--- src/rtl/gpio_axil_pkg.sv ---
// Shared constants, FSM state types and helpers for the AXI4-Lite GPIO block.
package gpio_axil_pkg;

    // Register byte offsets
    localparam int unsigned OFF_IDR = 32'h00;
    localparam int unsigned OFF_ODR = 32'h04;
    localparam int unsigned OFF_DIR = 32'h08;
    localparam int unsigned OFF_SET = 32'h0C;
    localparam int unsigned OFF_CLR = 32'h10;
    localparam int unsigned OFF_RIE = 32'h14;
    localparam int unsigned OFF_FIE = 32'h18;
    localparam int unsigned OFF_ISR = 32'h1C;

    // AXI response codes
    localparam logic [1:0] RESP_OKAY   = 2'b00;
    localparam logic [1:0] RESP_SLVERR = 2'b10;

    // Write channel states: idle, address/data accepted this cycle, response pending
    typedef enum logic [1:0] {
        WR_IDLE   = 2'd0,
        WR_ACCEPT = 2'd1,
        WR_RESP   = 2'd2
    } wr_state_t;

    // Read channel states: idle, address accepted this cycle, data pending
    typedef enum logic [1:0] {
        RD_IDLE   = 2'd0,
        RD_ACCEPT = 2'd1,
        RD_DATA   = 2'd2
    } rd_state_t;

    // Expand 4 byte strobes into a 32-bit bit mask
    function automatic logic [31:0] strb_mask(input logic [3:0] strb);
        logic [31:0] m;
        m = '0;
        for (int b = 0; b < 4; b++) begin
            m[b*8 +: 8] = {8{strb[b]}};
        end
        return m;
    endfunction

endpackage

--- src/rtl/gpio_sync_edge.sv ---
// Input synchroniser chain plus previous-sample register and edge detection.
module gpio_sync_edge #(
    parameter int unsigned GPIO_WIDTH  = 16,
    parameter int unsigned SYNC_STAGES = 2
) (
    input  logic                  i_clk,
    input  logic                  i_rst,
    input  logic [GPIO_WIDTH-1:0] i_gpio,
    output logic [GPIO_WIDTH-1:0] o_sync,
    output logic [GPIO_WIDTH-1:0] o_rise_c,
    output logic [GPIO_WIDTH-1:0] o_fall_c
);

    logic [GPIO_WIDTH-1:0] r_chain [SYNC_STAGES];
    logic [GPIO_WIDTH-1:0] r_prev;

    // Shift pins through the synchroniser and remember last synchronised value
    always_ff @(posedge i_clk) begin
        if (i_rst) begin
            for (int i = 0; i < int'(SYNC_STAGES); i++) begin
                r_chain[i] <= '0;
            end
            r_prev <= '0;
        end else begin
            r_chain[0] <= i_gpio;
            for (int i = 1; i < int'(SYNC_STAGES); i++) begin
                r_chain[i] <= r_chain[i-1];
            end
            r_prev <= r_chain[SYNC_STAGES-1];
        end
    end

    assign o_sync   = r_chain[SYNC_STAGES-1];
    assign o_rise_c = r_chain[SYNC_STAGES-1] & ~r_prev;
    assign o_fall_c = ~r_chain[SYNC_STAGES-1] & r_prev;

endmodule

--- src/rtl/gpio_axil_irq.sv ---
// AXI4-Lite GPIO with direction control, set/clear, and edge interrupts.
module gpio_axil_irq
    import gpio_axil_pkg::*;
#(
    parameter int unsigned GPIO_WIDTH  = 16,
    parameter int unsigned SYNC_STAGES = 2,
    parameter int unsigned ADDR_WIDTH  = 8
) (
    input  logic                  s_axi_aclk,
    input  logic                  s_axi_areset,
    input  logic [31:0]           s_axi_awaddr,
    input  logic                  s_axi_awvalid,
    output logic                  s_axi_awready,
    input  logic [31:0]           s_axi_wdata,
    input  logic [3:0]            s_axi_wstrb,
    input  logic                  s_axi_wvalid,
    output logic                  s_axi_wready,
    output logic [1:0]            s_axi_bresp,
    output logic                  s_axi_bvalid,
    input  logic                  s_axi_bready,
    input  logic [31:0]           s_axi_araddr,
    input  logic                  s_axi_arvalid,
    output logic                  s_axi_arready,
    output logic [31:0]           s_axi_rdata,
    output logic [1:0]            s_axi_rresp,
    output logic                  s_axi_rvalid,
    input  logic                  s_axi_rready,
    input  logic [GPIO_WIDTH-1:0] gpio_in,
    output logic [GPIO_WIDTH-1:0] gpio_out,
    output logic [GPIO_WIDTH-1:0] gpio_oe,
    output logic                  irq
);

    localparam logic [ADDR_WIDTH-1:0] A_IDR = ADDR_WIDTH'(OFF_IDR);
    localparam logic [ADDR_WIDTH-1:0] A_ODR = ADDR_WIDTH'(OFF_ODR);
    localparam logic [ADDR_WIDTH-1:0] A_DIR = ADDR_WIDTH'(OFF_DIR);
    localparam logic [ADDR_WIDTH-1:0] A_SET = ADDR_WIDTH'(OFF_SET);
    localparam logic [ADDR_WIDTH-1:0] A_CLR = ADDR_WIDTH'(OFF_CLR);
    localparam logic [ADDR_WIDTH-1:0] A_RIE = ADDR_WIDTH'(OFF_RIE);
    localparam logic [ADDR_WIDTH-1:0] A_FIE = ADDR_WIDTH'(OFF_FIE);
    localparam logic [ADDR_WIDTH-1:0] A_ISR = ADDR_WIDTH'(OFF_ISR);
    localparam logic [ADDR_WIDTH-1:0] A_WORD_MASK = ~ADDR_WIDTH'(3);

    // Register file
    logic [GPIO_WIDTH-1:0] r_odr;
    logic [GPIO_WIDTH-1:0] r_dir;
    logic [GPIO_WIDTH-1:0] r_rie;
    logic [GPIO_WIDTH-1:0] r_fie;
    logic [GPIO_WIDTH-1:0] r_isr;

    // AXI channel state and registered outputs
    wr_state_t   r_wr_state, w_wr_state_nxt;
    rd_state_t   r_rd_state, w_rd_state_nxt;
    logic        r_awready, w_awready_nxt;
    logic        r_bvalid,  w_bvalid_nxt;
    logic [1:0]  r_bresp,   w_bresp_nxt;
    logic        r_arready, w_arready_nxt;
    logic        r_rvalid,  w_rvalid_nxt;
    logic [1:0]  r_rresp,   w_rresp_nxt;
    logic [31:0] r_rdata,   w_rdata_nxt;

    // Decode and datapath wires
    logic [ADDR_WIDTH-1:0] w_wr_off;
    logic [ADDR_WIDTH-1:0] w_rd_off;
    logic                  w_wr_mapped;
    logic                  w_rd_mapped;
    logic                  w_wr_fire;
    logic [31:0]           w_mask32;
    logic [GPIO_WIDTH-1:0] w_wmask;
    logic [GPIO_WIDTH-1:0] w_wdata;
    logic [GPIO_WIDTH-1:0] w_isr_clr;
    logic [GPIO_WIDTH-1:0] w_isr_set;
    logic [GPIO_WIDTH-1:0] w_sync;
    logic [GPIO_WIDTH-1:0] w_rise;
    logic [GPIO_WIDTH-1:0] w_fall;
    logic [31:0]           w_rd_val;
    logic                  w_unused;

    // Pin synchroniser and edge detector
    gpio_sync_edge #(
        .GPIO_WIDTH  (GPIO_WIDTH),
        .SYNC_STAGES (SYNC_STAGES)
    ) u_sync_edge (
        .i_clk    (s_axi_aclk),
        .i_rst    (s_axi_areset),
        .i_gpio   (gpio_in),
        .o_sync   (w_sync),
        .o_rise_c (w_rise),
        .o_fall_c (w_fall)
    );

    assign w_wr_off    = s_axi_awaddr[ADDR_WIDTH-1:0] & A_WORD_MASK;
    assign w_rd_off    = s_axi_araddr[ADDR_WIDTH-1:0] & A_WORD_MASK;
    assign w_wr_mapped = (w_wr_off <= A_ISR);
    assign w_rd_mapped = (w_rd_off <= A_ISR);
    assign w_wr_fire   = r_awready && s_axi_awvalid && s_axi_wvalid && w_wr_mapped;
    assign w_mask32    = strb_mask(s_axi_wstrb);
    assign w_wmask     = w_mask32[GPIO_WIDTH-1:0];
    assign w_wdata     = s_axi_wdata[GPIO_WIDTH-1:0];
    assign w_isr_clr   = (w_wr_fire && (w_wr_off == A_ISR)) ? (w_wdata & w_wmask) : '0;
    assign w_isr_set   = (w_rise & r_rie) | (w_fall & r_fie);

    // Bus bits beyond the decoded address and pin count are intentionally dropped
    assign w_unused = ^{s_axi_awaddr, s_axi_araddr, s_axi_wdata, w_mask32};

    // Write channel next-state and registered-output values
    always_comb begin
        w_wr_state_nxt = r_wr_state;
        w_awready_nxt  = 1'b0;
        w_bvalid_nxt   = r_bvalid;
        w_bresp_nxt    = r_bresp;
        case (r_wr_state)
            WR_IDLE: begin
                if (s_axi_awvalid && s_axi_wvalid) begin
                    w_wr_state_nxt = WR_ACCEPT;
                    w_awready_nxt  = 1'b1;
                end
            end
            WR_ACCEPT: begin
                w_wr_state_nxt = WR_RESP;
                w_bvalid_nxt   = 1'b1;
                w_bresp_nxt    = w_wr_mapped ? RESP_OKAY : RESP_SLVERR;
            end
            WR_RESP: begin
                if (s_axi_bready) begin
                    w_wr_state_nxt = WR_IDLE;
                    w_bvalid_nxt   = 1'b0;
                end
            end
            default: begin
                w_wr_state_nxt = WR_IDLE;
                w_bvalid_nxt   = 1'b0;
            end
        endcase
    end

    // Read data mux for mapped offsets; write-only registers read as zero
    always_comb begin
        w_rd_val = '0;
        case (w_rd_off)
            A_IDR:   w_rd_val = 32'(w_sync);
            A_ODR:   w_rd_val = 32'(r_odr);
            A_DIR:   w_rd_val = 32'(r_dir);
            A_RIE:   w_rd_val = 32'(r_rie);
            A_FIE:   w_rd_val = 32'(r_fie);
            A_ISR:   w_rd_val = 32'(r_isr);
            default: w_rd_val = '0;
        endcase
    end

    // Read channel next-state and registered-output values
    always_comb begin
        w_rd_state_nxt = r_rd_state;
        w_arready_nxt  = 1'b0;
        w_rvalid_nxt   = r_rvalid;
        w_rresp_nxt    = r_rresp;
        w_rdata_nxt    = r_rdata;
        case (r_rd_state)
            RD_IDLE: begin
                if (s_axi_arvalid) begin
                    w_rd_state_nxt = RD_ACCEPT;
                    w_arready_nxt  = 1'b1;
                end
            end
            RD_ACCEPT: begin
                w_rd_state_nxt = RD_DATA;
                w_rvalid_nxt   = 1'b1;
                w_rresp_nxt    = w_rd_mapped ? RESP_OKAY : RESP_SLVERR;
                w_rdata_nxt    = w_rd_mapped ? w_rd_val : '0;
            end
            RD_DATA: begin
                if (s_axi_rready) begin
                    w_rd_state_nxt = RD_IDLE;
                    w_rvalid_nxt   = 1'b0;
                end
            end
            default: begin
                w_rd_state_nxt = RD_IDLE;
                w_rvalid_nxt   = 1'b0;
            end
        endcase
    end

    // AXI channel state and handshake registers
    always_ff @(posedge s_axi_aclk) begin
        if (s_axi_areset) begin
            r_wr_state <= WR_IDLE;
            r_rd_state <= RD_IDLE;
            r_awready  <= 1'b0;
            r_bvalid   <= 1'b0;
            r_bresp    <= RESP_OKAY;
            r_arready  <= 1'b0;
            r_rvalid   <= 1'b0;
            r_rresp    <= RESP_OKAY;
            r_rdata    <= '0;
        end else begin
            r_wr_state <= w_wr_state_nxt;
            r_rd_state <= w_rd_state_nxt;
            r_awready  <= w_awready_nxt;
            r_bvalid   <= w_bvalid_nxt;
            r_bresp    <= w_bresp_nxt;
            r_arready  <= w_arready_nxt;
            r_rvalid   <= w_rvalid_nxt;
            r_rresp    <= w_rresp_nxt;
            r_rdata    <= w_rdata_nxt;
        end
    end

    // Register file updates; an edge setting ISR wins over a same-cycle W1C
    always_ff @(posedge s_axi_aclk) begin
        if (s_axi_areset) begin
            r_odr <= '0;
            r_dir <= '0;
            r_rie <= '0;
            r_fie <= '0;
            r_isr <= '0;
        end else begin
            if (w_wr_fire) begin
                case (w_wr_off)
                    A_ODR:   r_odr <= (r_odr & ~w_wmask) | (w_wdata & w_wmask);
                    A_DIR:   r_dir <= (r_dir & ~w_wmask) | (w_wdata & w_wmask);
                    A_SET:   r_odr <= r_odr | (w_wdata & w_wmask);
                    A_CLR:   r_odr <= r_odr & ~(w_wdata & w_wmask);
                    A_RIE:   r_rie <= (r_rie & ~w_wmask) | (w_wdata & w_wmask);
                    A_FIE:   r_fie <= (r_fie & ~w_wmask) | (w_wdata & w_wmask);
                    default: ;
                endcase
            end
            r_isr <= (r_isr & ~w_isr_clr) | w_isr_set;
        end
    end

    assign s_axi_awready = r_awready;
    assign s_axi_wready  = r_awready;
    assign s_axi_bvalid  = r_bvalid;
    assign s_axi_bresp   = r_bresp;
    assign s_axi_arready = r_arready;
    assign s_axi_rvalid  = r_rvalid;
    assign s_axi_rresp   = r_rresp;
    assign s_axi_rdata   = r_rdata;
    assign gpio_out      = r_odr;
    assign gpio_oe       = r_dir;
    assign irq           = |r_isr;

endmodule

--- config.mk ---
export PLATFORM = asap7
export DESIGN_NAME = gpio_axil_irq
export DESIGN_NICKNAME = d
export VERILOG_FILES = /design/src/rtl/gpio_axil_pkg.sv /design/src/rtl/gpio_sync_edge.sv /design/src/rtl/gpio_axil_irq.sv
export SDC_FILE = /design/constraint.sdc
export NUM_CORES = 1
export LEC_CHECK = 0
export BUFFER_PORTS_ARGS = -buffer_cell BUFx2_ASAP7_75t_R
export CAP_MARGIN = 20
export CORE_ASPECT_RATIO = 1.75
export CORE_UTILIZATION = 54
export CORNER = BC
export CTS_BUF_LIST = BUFx8_ASAP7_75t_R BUFx16f_ASAP7_75t_R
export DETAILED_ROUTE_END_ITERATION = 6
export GPL_ROUTABILITY_DRIVEN = 0
export PLACE_DENSITY_LB_ADDON = 0.2
export SLEW_MARGIN = 20
export SYNTH_ARGS = -nofsm -noshare
export SYNTH_HDL_FRONTEND = slang
export SYNTH_SLANG_ARGS = --single-unit
--- constraint.sdc ---
# times in ps, capacitances in fF
create_clock -name s_axi_aclk -period 230 [get_ports s_axi_aclk]
set_input_delay 11.5 -clock s_axi_aclk [delete_from_list [all_inputs] [get_ports s_axi_aclk]]
set_output_delay 11.5 -clock s_axi_aclk [all_outputs]
set_load 2 [all_outputs]
==> impl_metrics.toml, run 1 <==
[synth]
seq_area_frac_synth_pct = 45.9
avgSynthCellArea_sq_um = 0.137
ys_ff_latch = 154
yosys_warnings = 1
synthCells = 714
ys_types = 29
synth_area_sq_um = 97.9

[global_route]
grt_pass1_vias = 7503
grt_pass1_wl_um = 3630
grt_max_degree = 66
grt_use_total_pct = 11.9
overflow = 0

[sta]
setup_slack_ps = 23.8
hold_viol = 0
rsz0062_at_grt = "false"
setup_violations = 0
hold_slack_ps = 0.0404
worst_pin_slew_ps = 185
fmax_mhz = 4850
setup_tns_ps = 0
maxSlewViolCount = 0
maxSlewHeadroom_pct = 42.2
fin_worst_skew_ps = 5.02
layout_min_cycle_time_ps = 206
post-route-period-util_pct = 89.7

[outcome]
status = "complete, no violations"

[hold_path]
hp-class = "in -> reg"
min_from = "gpio_in[13]"

[floorplan]
fp.dieArea_sq_um = 241
die_w_um = 12.2
io_pins = 197
core_area_sq_um = 177
rows = 65
die_height_um = 19.8
start_util_pct = 55.2

[finish]
final_util_pct = 69.7
seq_area_sq_um = 44.9
multiInputGateArea_sq_um = 44.1
num_antenna_cells = 0
layout.nets = 1063
area_growth_pct = 26.2
instances_no_fill = 1083
drive_gt1_share_pct = 44.6
n_fill_cell = 887

[detailed_routing]
drtPass1Iterations = 4
route.detailed.drc = 0
m2Wirelength_um = 693
wl_m3_um = 1340
vias = 7652
top_layer = "M5"
ant_nets = 0
wl_per_cell_um = 2.16
m4RoutedLength_um = 193
viasPerCell = 7.07
drt_iter0_markers = 149
wirelength_um = 2340

[clocking]
insertion_delay_ps = 60
cts_root_buf = "BUFx8"
htreeDepth = 4
clk_pin_slew_ps = 11
clkSinkCount = 154
post-cts-setup-buffers = 0
clk_path_buf_depth = 2
cts-hold-fix-buffers = 128
cts_tree = "done"
cts-buffers-inserted = 17
cts-resized-gates = 0

[setup_path]
crit_slowest_cell = "AND4x1"
crit_required_ps = 283
crit_path_end_kind = "register"
startpoint = "s_axi_awready"
critPathBufInv = 3
cp_cell_sequence = "INVx1 -> AND4x1 -> AND4x1 -> AO21x1 -> BUFx2 -> AOI21x1 -> BUFx2"
timing.rr.start = "s_axi_awready"
crit_type = "reg -> reg"
arrival_ps = 259
slowest_delay_ps = 45
cp_max_fo = 8
start_kind = "register"
critical_path.top_delay_family = "simple AND/OR/NAND/NOR gates"

[placed_design]
placement.io_buffers = 108
dp_cells = 923
preCtsSetupSlack_ps = 40.8
hpwl_um = 1570

[pwr]
cellPowerDensity_nw_per_um2 = 20800
p_leak_uw = 0.0789
ir_worst_vdd_mv = 12.0

[flow_run]
maxCapViolCount = 0
==> layout make-up <==
class	instances	share of cell area [%]
clock buffer	23	5.50
clock inverter	9	0.673
inverter	82	2.93
multi-input combinational	416	35.7
sequential	154	36.4
tap	130	3.07
tie	18	0.637
timing repair buffer	251	15.1
==> power by group <==
| group | total, uW | internal, uW | switching (uW) |
|---|---|---|---|
| sequential | 1060 | 1040 | 17.5 |
| clock | 1320 | 854 | 461 |
| combinational | 198 | 93.9 | 104 |
| total | 2570 | 1990 | 583 |
==> flip-flops by register name, summed over array words and instances (netlist names), 2 cells and up <==
| register | count |
|---|---|
| r_rie | 16 |
| u_sync_edge.r_chain | 32 |
| r_isr | 16 |
| s_axi_rdata | 16 |
| r_fie | 16 |
| u_sync_edge.r_prev | 16 |
| gpio_oe | 16 |
| gpio_out | 16 |
| r_rd_state | 2 |
| r_wr_state | 2 |
==> final timing paths <==
kind | end | slack [ps] | cells after the start
worst min-delay path | u_sync_edge.r_chain[0][13] | 0.04 | 5
worst min register to register | u_sync_edge.r_chain[0][21] | 30 | 1
worst max-delay path | r_isr[5] | 24 | 7
worst max register to register | r_isr[5] | 24 | 7
==> worst register-to-register path, stage by stage (launching register included) <==
cell and delay, ps:
DFFHQNx1 41, INVx1 19, AND4x1 34, AND4x1 45
AO21x1 23, BUFx2 14, AOI21x1 6, BUFx2 19
==> layer usage <==
layer,track usage (%),vias up
M7,0,-
M6,0,0
M5,4.10,0
M4,3.04,118
M3,28.8,449
M2,21.4,4165
M1,-,2920
==> synth_stat cells, drive strengths merged <==
master | n | area (sq um)
DFFHQN | 154 | 44.9
INV | 82 | 3.60
NAND2 | 71 | 6.21
BUF | 61 | 5.23
OA211 | 50 | 5.83
OR3 | 41 | 3.60
AND2 | 36 | 3.15
NOR2 | 34 | 2.97
AND4 | 28 | 2.86
OA21 | 21 | 2.14
AO21 | 18 | 1.57
AOI21 | 18 | 2.10
OAI21 | 17 | 1.98
AO32 | 16 | 1.87
AOI211 | 16 | 2.80
OA222 | 16 | 2.80
OA22 | 16 | 2.33
OR4 | 7 | 0.714
AND3 | 4 | 0.350
AND5 | 3 | 0.350
OR2 | 2 | 0.175
AO22 | 1 | 0.131
NOR3 | 1 | 0.160
TIELO | 1 | 0.0437
==> placed cells by master, fill, tap and decap left out, drive strengths merged <==
cell	synthesis	layout
BUF	61	274
DFFHQN	154	154
INV	82	90
NAND2	71	71
OA211	50	50
OR3	41	41
AND2	36	36
NOR2	34	34
AND4	28	28
OA21	21	21
AOI21	18	18
AO21	18	18
TIELO	1	18
OAI21	17	17
OA22	16	16
OA222	16	16
AOI211	16	16
AO32	16	16
OR4	7	7
AND3	4	4
AND5	3	3
OR2	2	2
NOR3	1	1
AO22	1	1
CKINVDC	0	1
==> cells by family after synthesis <==
family | after synthesis | synth area share [%]
buf+inv | 143 | 9.03
simple gates | 227 | 21.0
compound gates | 189 | 24.1
flops | 154 | 45.9
other cells | 1 | 0.0447
==> stage by stage <==
stage / instance area [sq um] / total power (uW)
2_1_floorplan: 98.6 / 1190
3_5_place_dp: 107 / 1240
3_3_place_gp: 107 / 1230
4_1_cts: 124 / 2570
5_1_grt: 124 / 2620
6_report: 124 / 2570
(Power assumes the default switching activity.)
==> run 2, diff against run 1 <==
--- a/config.mk
+++ b/config.mk
@@ -14,6 +14,7 @@
 export DETAILED_ROUTE_END_ITERATION = 6
 export GPL_ROUTABILITY_DRIVEN = 0
 export PLACE_DENSITY_LB_ADDON = 0.2
+export RECOVER_POWER = 25
 export SLEW_MARGIN = 20
 export SYNTH_ARGS = -nofsm -noshare
 export SYNTH_HDL_FRONTEND = slang
==> run 2 against run 1 <==
Compared with the run above: the run now ends with hold timing unresolved; sequential share of layout area rose by 0.052 points; highest routed layer unchanged; die area did not move; largest power group unchanged; critical path depth did not move; routed wire length barely moved; critical endpoint unchanged.
==> impl_metrics.toml, run 2 (synthesized netlist as in run 1, its figures left out) <==
[outcome]
status = "complete, but fails checks"
failed_checks = "hold timing"

[placed_design]
hpwl_um = 1570
placement.io_buffers = 108
dp_cells = 923

[hold_path]
hp-class = "in -> reg"
hold_end = "r_isr[0]"
hold_depth = 5
min_from = "s_axi_wdata[0]"

[setup_path]
r2r_end = "r_isr[5]"
reg2reg_slack_ps = 21
cp_cell_sequence = "INVx1 -> AND4x1 -> AND4x1 -> AO21x1 -> BUFx2 -> AOI21x1 -> BUFx2"
slowest_delay_ps = 45
crit_required_ps = 284
timing.rr.start = "s_axi_awready"
crit_type = "reg -> reg"
crit_path_end_kind = "register"
crit_slowest_cell = "AND4x1"
arrival_ps = 263
reg2regPathDepth = 7
start_kind = "register"
cp_max_fo = 8

[detailed_routing]
wl_per_cell_um = 2.16
vias = 7585
drt_iter0_markers = 163
drtPass1Iterations = 4
route.detailed.drc = 0
wl_m3_um = 1340
viasPerCell = 7.00
ant_nets = 0
wirelength_um = 2340
m2Wirelength_um = 696
m4RoutedLength_um = 184

[sta]
maxSlewHeadroom_pct = 6.50
hold_slack_ps = -0.000597
setup_violations = 0
fin_worst_skew_ps = 5.20
fmax_mhz = 4790
hold_viol = 0
post-route-period-util_pct = 90.8
rsz0062_at_grt = "false"
layout_min_cycle_time_ps = 209
worst_pin_slew_ps = 299
maxSlewViolCount = 0
setup_tns_ps = 0

[finish]
largest_reg_flops = 32
instances_no_fill = 1083
num_antenna_cells = 0
mostFrequentLayoutCells = "239 x BUFx2, 154 x DFFHQNx1, 83 x INVx1"
area_growth_pct = 26.0
layout.nets = 1063
drive_gt1_share_pct = 44.5
final_common_cell = "BUFx2"
final_util_pct = 69.6
regMostFlops = "u_sync_edge.r_chain"

[global_route]
grt_pass1_vias = 7503
grt_use_total_pct = 11.9
grt_max_degree = 66
overflow = 0
grt_pass1_wl_um = 3630

[flow_run]
maxCapViolCount = 0

[floorplan]
die_w_um = 12.2
core_area_sq_um = 177
rows = 65
io_pins = 197
fp.dieArea_sq_um = 241
die_height_um = 19.8
start_util_pct = 55.2

[clocking]
clk_path_buf_depth = 2
cts-buffers-inserted = 17
clkSinkCount = 154
cts_tree = "done"
cts-resized-gates = 0
clk_pin_slew_ps = 10
insertion_delay_ps = 60
htreeDepth = 4
cts_root_buf = "BUFx8"

[pwr]
cellPowerDensity_nw_per_um2 = 20900
p_leak_uw = 0.0787
ir_worst_vdd_mv = 12.0
-- run 2: cell count changes in the layout (fill, tap and decap cells not counted) --
cell	delta
BUFx2	+3
BUFx3	-1
BUFx6f	-2
INVx2	-1
INVx1	+1
-- run 2: cell type report --
class | instances | area [sq um]
Clock buffer | 23 | 6.79
Clock inverter | 9 | 0.831
Fill cell | 887 | 53.9
Inverter | 82 | 3.60
Multi-Input combinational cell | 416 | 44.1
Sequential cell | 154 | 44.9
Tap cell | 130 | 3.79
Tie cell | 18 | 0.787
Timing Repair Buffer | 251 | 18.5
-- run 2: critical path, delay by kind of cell (launching register included) --
kind	cells	cell delay, ps
compound gates	2	27
buf+inv	3	54
flops	1	41
simple gates	2	78
-- run 2: metrics by stage --
stage / hold slack, ps / area, sq um / total power [uW] / worst slack [ps]
after CTS: 0.0593 / 124 / 2570 / 30.2
after floorplan: 12.2 / 98.6 / 1190 / 45.1
after detailed placement: 25.3 / 107 / 1240 / 40.8
final: -0.000597 / 123 / 2570 / 21.1
after global routing: 0.0507 / 123 / 2620 / 17.2
after global placement: 25.3 / 107 / 1230 / 43.9
-- run 2: timing repair --
| item | in CTS | in global routing |
|---|---|---|
| setup buffers | 0 | 0 |
| endpoints found under the hold margin | 118 | 0 |
| endpoints found under the setup margin | 0 | 0 |
| hold buffers | 128 | 0 |
-- run 2: metal layers --
| metal | GRT usage, % | vias up | share of wire [%] |
|---|---|---|---|
| M1 | - | 2920 | - |
| M6 | 0 | 0 | 0 |
| M5 | 4.10 | 0 | 4.8 |
| M2 | 21.4 | 4107 | 30 |
| M3 | 28.8 | 435 | 57 |
| M7 | 0 | - | 0 |
| M4 | 3.04 | 123 | 7.9 |
-- run 2: where the power goes --
part	internal (uW)	total, uW	switching, uW
clock network	854	1320	461
logic	94.8	199	104
registers	1040	1060	17.5
-- run 2: worst max-delay path by stage --
stage	startpoint	endpoint	slack, ps	cells after the start
after floorplan	s_axi_awready	r_rie[6]	45	6
after global placement	s_axi_awready	r_rie[3]	44	5
after detailed placement	s_axi_awready	r_rie[4]	41	5
after CTS	s_axi_awready	r_isr[5]	30	7
after global routing	s_axi_awready	r_isr[5]	17	7
final	s_axi_awready	r_isr[5]	21	7
==> run 3, diff against run 2 <==
--- a/config.mk
+++ b/config.mk
@@ -8,14 +8,16 @@
 export BUFFER_PORTS_ARGS = -buffer_cell BUFx2_ASAP7_75t_R
 export CAP_MARGIN = 20
 export CORE_ASPECT_RATIO = 1.75
-export CORE_UTILIZATION = 54
+export CORE_UTILIZATION = 50
 export CORNER = BC
 export CTS_BUF_LIST = BUFx8_ASAP7_75t_R BUFx16f_ASAP7_75t_R
 export DETAILED_ROUTE_END_ITERATION = 6
-export GPL_ROUTABILITY_DRIVEN = 0
+export GPL_ROUTABILITY_DRIVEN = 1
 export PLACE_DENSITY_LB_ADDON = 0.2
 export RECOVER_POWER = 25
 export SLEW_MARGIN = 20
 export SYNTH_ARGS = -nofsm -noshare
 export SYNTH_HDL_FRONTEND = slang
+export SYNTH_HIERARCHICAL = 1
+export SYNTH_MINIMUM_KEEP_SIZE = 0
 export SYNTH_SLANG_ARGS = --single-unit
==> constraint.sdc (replaced) <==
# times in ps, capacitances in fF
create_clock -name s_axi_aclk -period 190 [get_ports s_axi_aclk]
set_input_delay 9.5 -clock s_axi_aclk [delete_from_list [all_inputs] [get_ports s_axi_aclk]]
set_output_delay 9.5 -clock s_axi_aclk [all_outputs]
set_load 2 [all_outputs]
==> run 3 against run 2 <==
Compared with the run above: the flow finishes with violations (hold timing, setup timing); first-iteration DRC count decreased by 16%; global-route usage down 1.6 points; combinational power up 36%; hold slack worse by 8.5 ps; power grew 21%; worst setup slack got worse by 23 ps; critical path type is now reg -> out; critical endpoint is now irq; largest cell class is now multi-input combinational cells.
==> impl_metrics.toml, run 3 <==
[setup_path]
start_kind = "register"
arrival_ps = 182
startpoint = "r_isr[14]"
crit_path_end_kind = "primary output"
crit_required_ps = 181
crit_type = "reg -> out"
timing.rr.start = "s_axi_awready"
cp_max_fo = 3

[finish]
regMostFlops = "u_sync_edge/r_chain"
layout.nets = 1196
fin_area_sq_um = 132
drive_gt1_share_pct = 41.3
seq_area_sq_um = 44.9
mostFrequentLayoutCells = "252 x BUFx2, 154 x DFFHQNx1, 145 x INVx1"
final_util_pct = 63.0
n_fill_cell = 1108
largest_reg_flops = 32
area_growth_pct = 24.6
multiInputGateArea_sq_um = 47.9
final_common_cell = "BUFx2"
num_antenna_cells = 0

[clocking]
clkSinkCount = 154
cts_root_buf = "BUFx8"
cts-buffers-inserted = 17
clk_pin_slew_ps = 10
htreeDepth = 4
insertion_delay_ps = 65
cts_tree = "done"
clk_path_buf_depth = 2

[synth]
synthCells = 838
seq_area_frac_synth_pct = 42.2
ys_types = 32
synth_area_sq_um = 106
ys_top_cells_by_area = "DFFHQNx1 42%, NAND2x1 6.3%, INVx1 5.8%"
synth_top_cell_area_share_pct = 42.2
synth-main-ff-cell = "DFFHQNx1"
synth_common_cells = "154 x DFFHQNx1, 142 x INVx1, 76 x NAND2x1"
synth.most_common_cell = "DFFHQNx1"
yosys.area.top_type = "DFFHQNx1"
ys_ff_latch = 154
async_flop_share_pct = 0
yosys_warnings = 33
avgSynthCellArea_sq_um = 0.127

[sta]
fmax_mhz = 5210
layout_min_cycle_time_ps = 192
maxSlewViolCount = 0
setup_tns_ps = -1.86
hold_viol = 14
post-route-period-util_pct = 101
rsz0062_at_grt = "true"
setup_slack_ps = -1.86
hold_slack_ps = -8.45
maxSlewHeadroom_pct = 40.3
setup_violations = 1
fin_worst_skew_ps = 11.2
worst_pin_slew_ps = 191

[detailed_routing]
route.detailed.drc = 0
vias = 7898
viasPerCell = 6.43
ant_nets = 0
wirelength_um = 2300
drtPass1Iterations = 4
wl_per_cell_um = 1.87
drt_iter0_markers = 137

[floorplan]
fp.dieArea_sq_um = 277
io_pins = 197
rows = 71
die_height_um = 21.3
core_area_sq_um = 210
start_util_pct = 50.6
die_w_um = 13.0

[global_route]
overflow = 0
grt_use_total_pct = 10.3
grt_pass1_vias = 7380
grt_max_degree = 67
grt_pass1_wl_um = 3620

[pwr]
p_sw_uw = 714
clockPowerShare_pct = 50.5
ir_worst_vdd_mv = 14.3
cellPowerDensity_nw_per_um2 = 23600
swShare_pct = 22.9
total_power_uw = 3120
p_int_uw = 2410
p_leak_uw = 0.0854
seq_power_share_pct = 40.9
comb_power_share_pct = 8.6

[hold_path]
hp-class = "in -> reg"
min_from = "s_axi_areset"

[placed_design]
routabilityCongestion = 0.564
dpl_cell_area_sq_um = 114
placement.io_buffers = 108
hpwl_um = 1580

[outcome]
status = "complete, but fails checks"
failed_checks = "hold timing, setup timing"

[flow_run]
maxCapViolCount = 0
run 3: changes by cell type after synthesis, sizes merged, moves of 15 or more:
cell,delta
AOI21,+18
NOR2,+30
AOI211,-16
AO22,+15
OAI21,-17
OAI22,+15
AO21,+24
BUF,+18
AND4,-19
INV,+61
run 3: layout make-up:
type | count | share of cell area [%]
clock buffer | 22 | 5.00
clock inverter | 10 | 0.517
inverter | 143 | 4.72
multi-input combinational | 461 | 36.2
sequential | 154 | 33.9
tap | 142 | 3.13
tie | 18 | 0.594
timing repair buffer | 278 | 16.0
run 3: through the flow:
stage | worst slack (ps) | instances
detailed placement | 6.73 | 1046
global route | -9.35 | 1228
floorplan | 13.6 | 855
finish | -1.86 | 1228
CTS | -2.77 | 1218
global placement | 6.36 | 1046
run 3: kinds of logic after synthesis:
group | synth area share [%]
buffers and inverters | 12.9
flip-flops | 42.2
other | 0.0411
AO/OA/AOI/OAI | 23.2
AND/OR/NAND/NOR | 21.7
run 3: metal layers:
metal | GRT usage (%) | wire length [um] | vias up | part of all wire [%]
M4 | 2.90 | 202 | 83 | 8.8
M2 | 21.6 | 823 | 4189 | 36
M3 | 22.3 | 1200 | 430 | 52
M7 | 0 | 0 | - | 0
M1 | - | - | 3196 | -
M6 | 0 | 0 | 0 | 0
M5 | 3.12 | 73 | 0 | 3.2
run 3: what timing repair did:
action                                  4_1_cts  5_1_grt
setup buffers                                 6        1
endpoints found under the setup margin        1        7
resized for setup                             2        2
hold endpoints to repair                    119       21
pin swaps                                     3        2
cloned                                        0        0
hold buffers                                134        9
run 3: final timing paths:
path                                endpoint  slack [ps]  cells past startpoint
setup / recovery                         irq          -2                      4
hold / removal    u_sync_edge/r_chain[0][25]          -8                      4
setup reg to reg                 gpio_out[1]           6                      7
hold reg to reg   u_sync_edge/r_chain[0][23]          30                      1
run 3: power by group through the flow:
stage	combinational, uW	sequential, uW	clock, uW
after floorplan	165	1310	0
after global placement	213	1310	0
after detailed placement	214	1310	0
after CTS	266	1280	1580
after global routing	283	1280	1630
final	270	1280	1580
run 3: worst max-delay path: stages (launching register included):
cell      delay (ps)
DFFHQNx1          42
AND4x1            26
AND5x2            26
NAND2x1            9
BUFx3             15
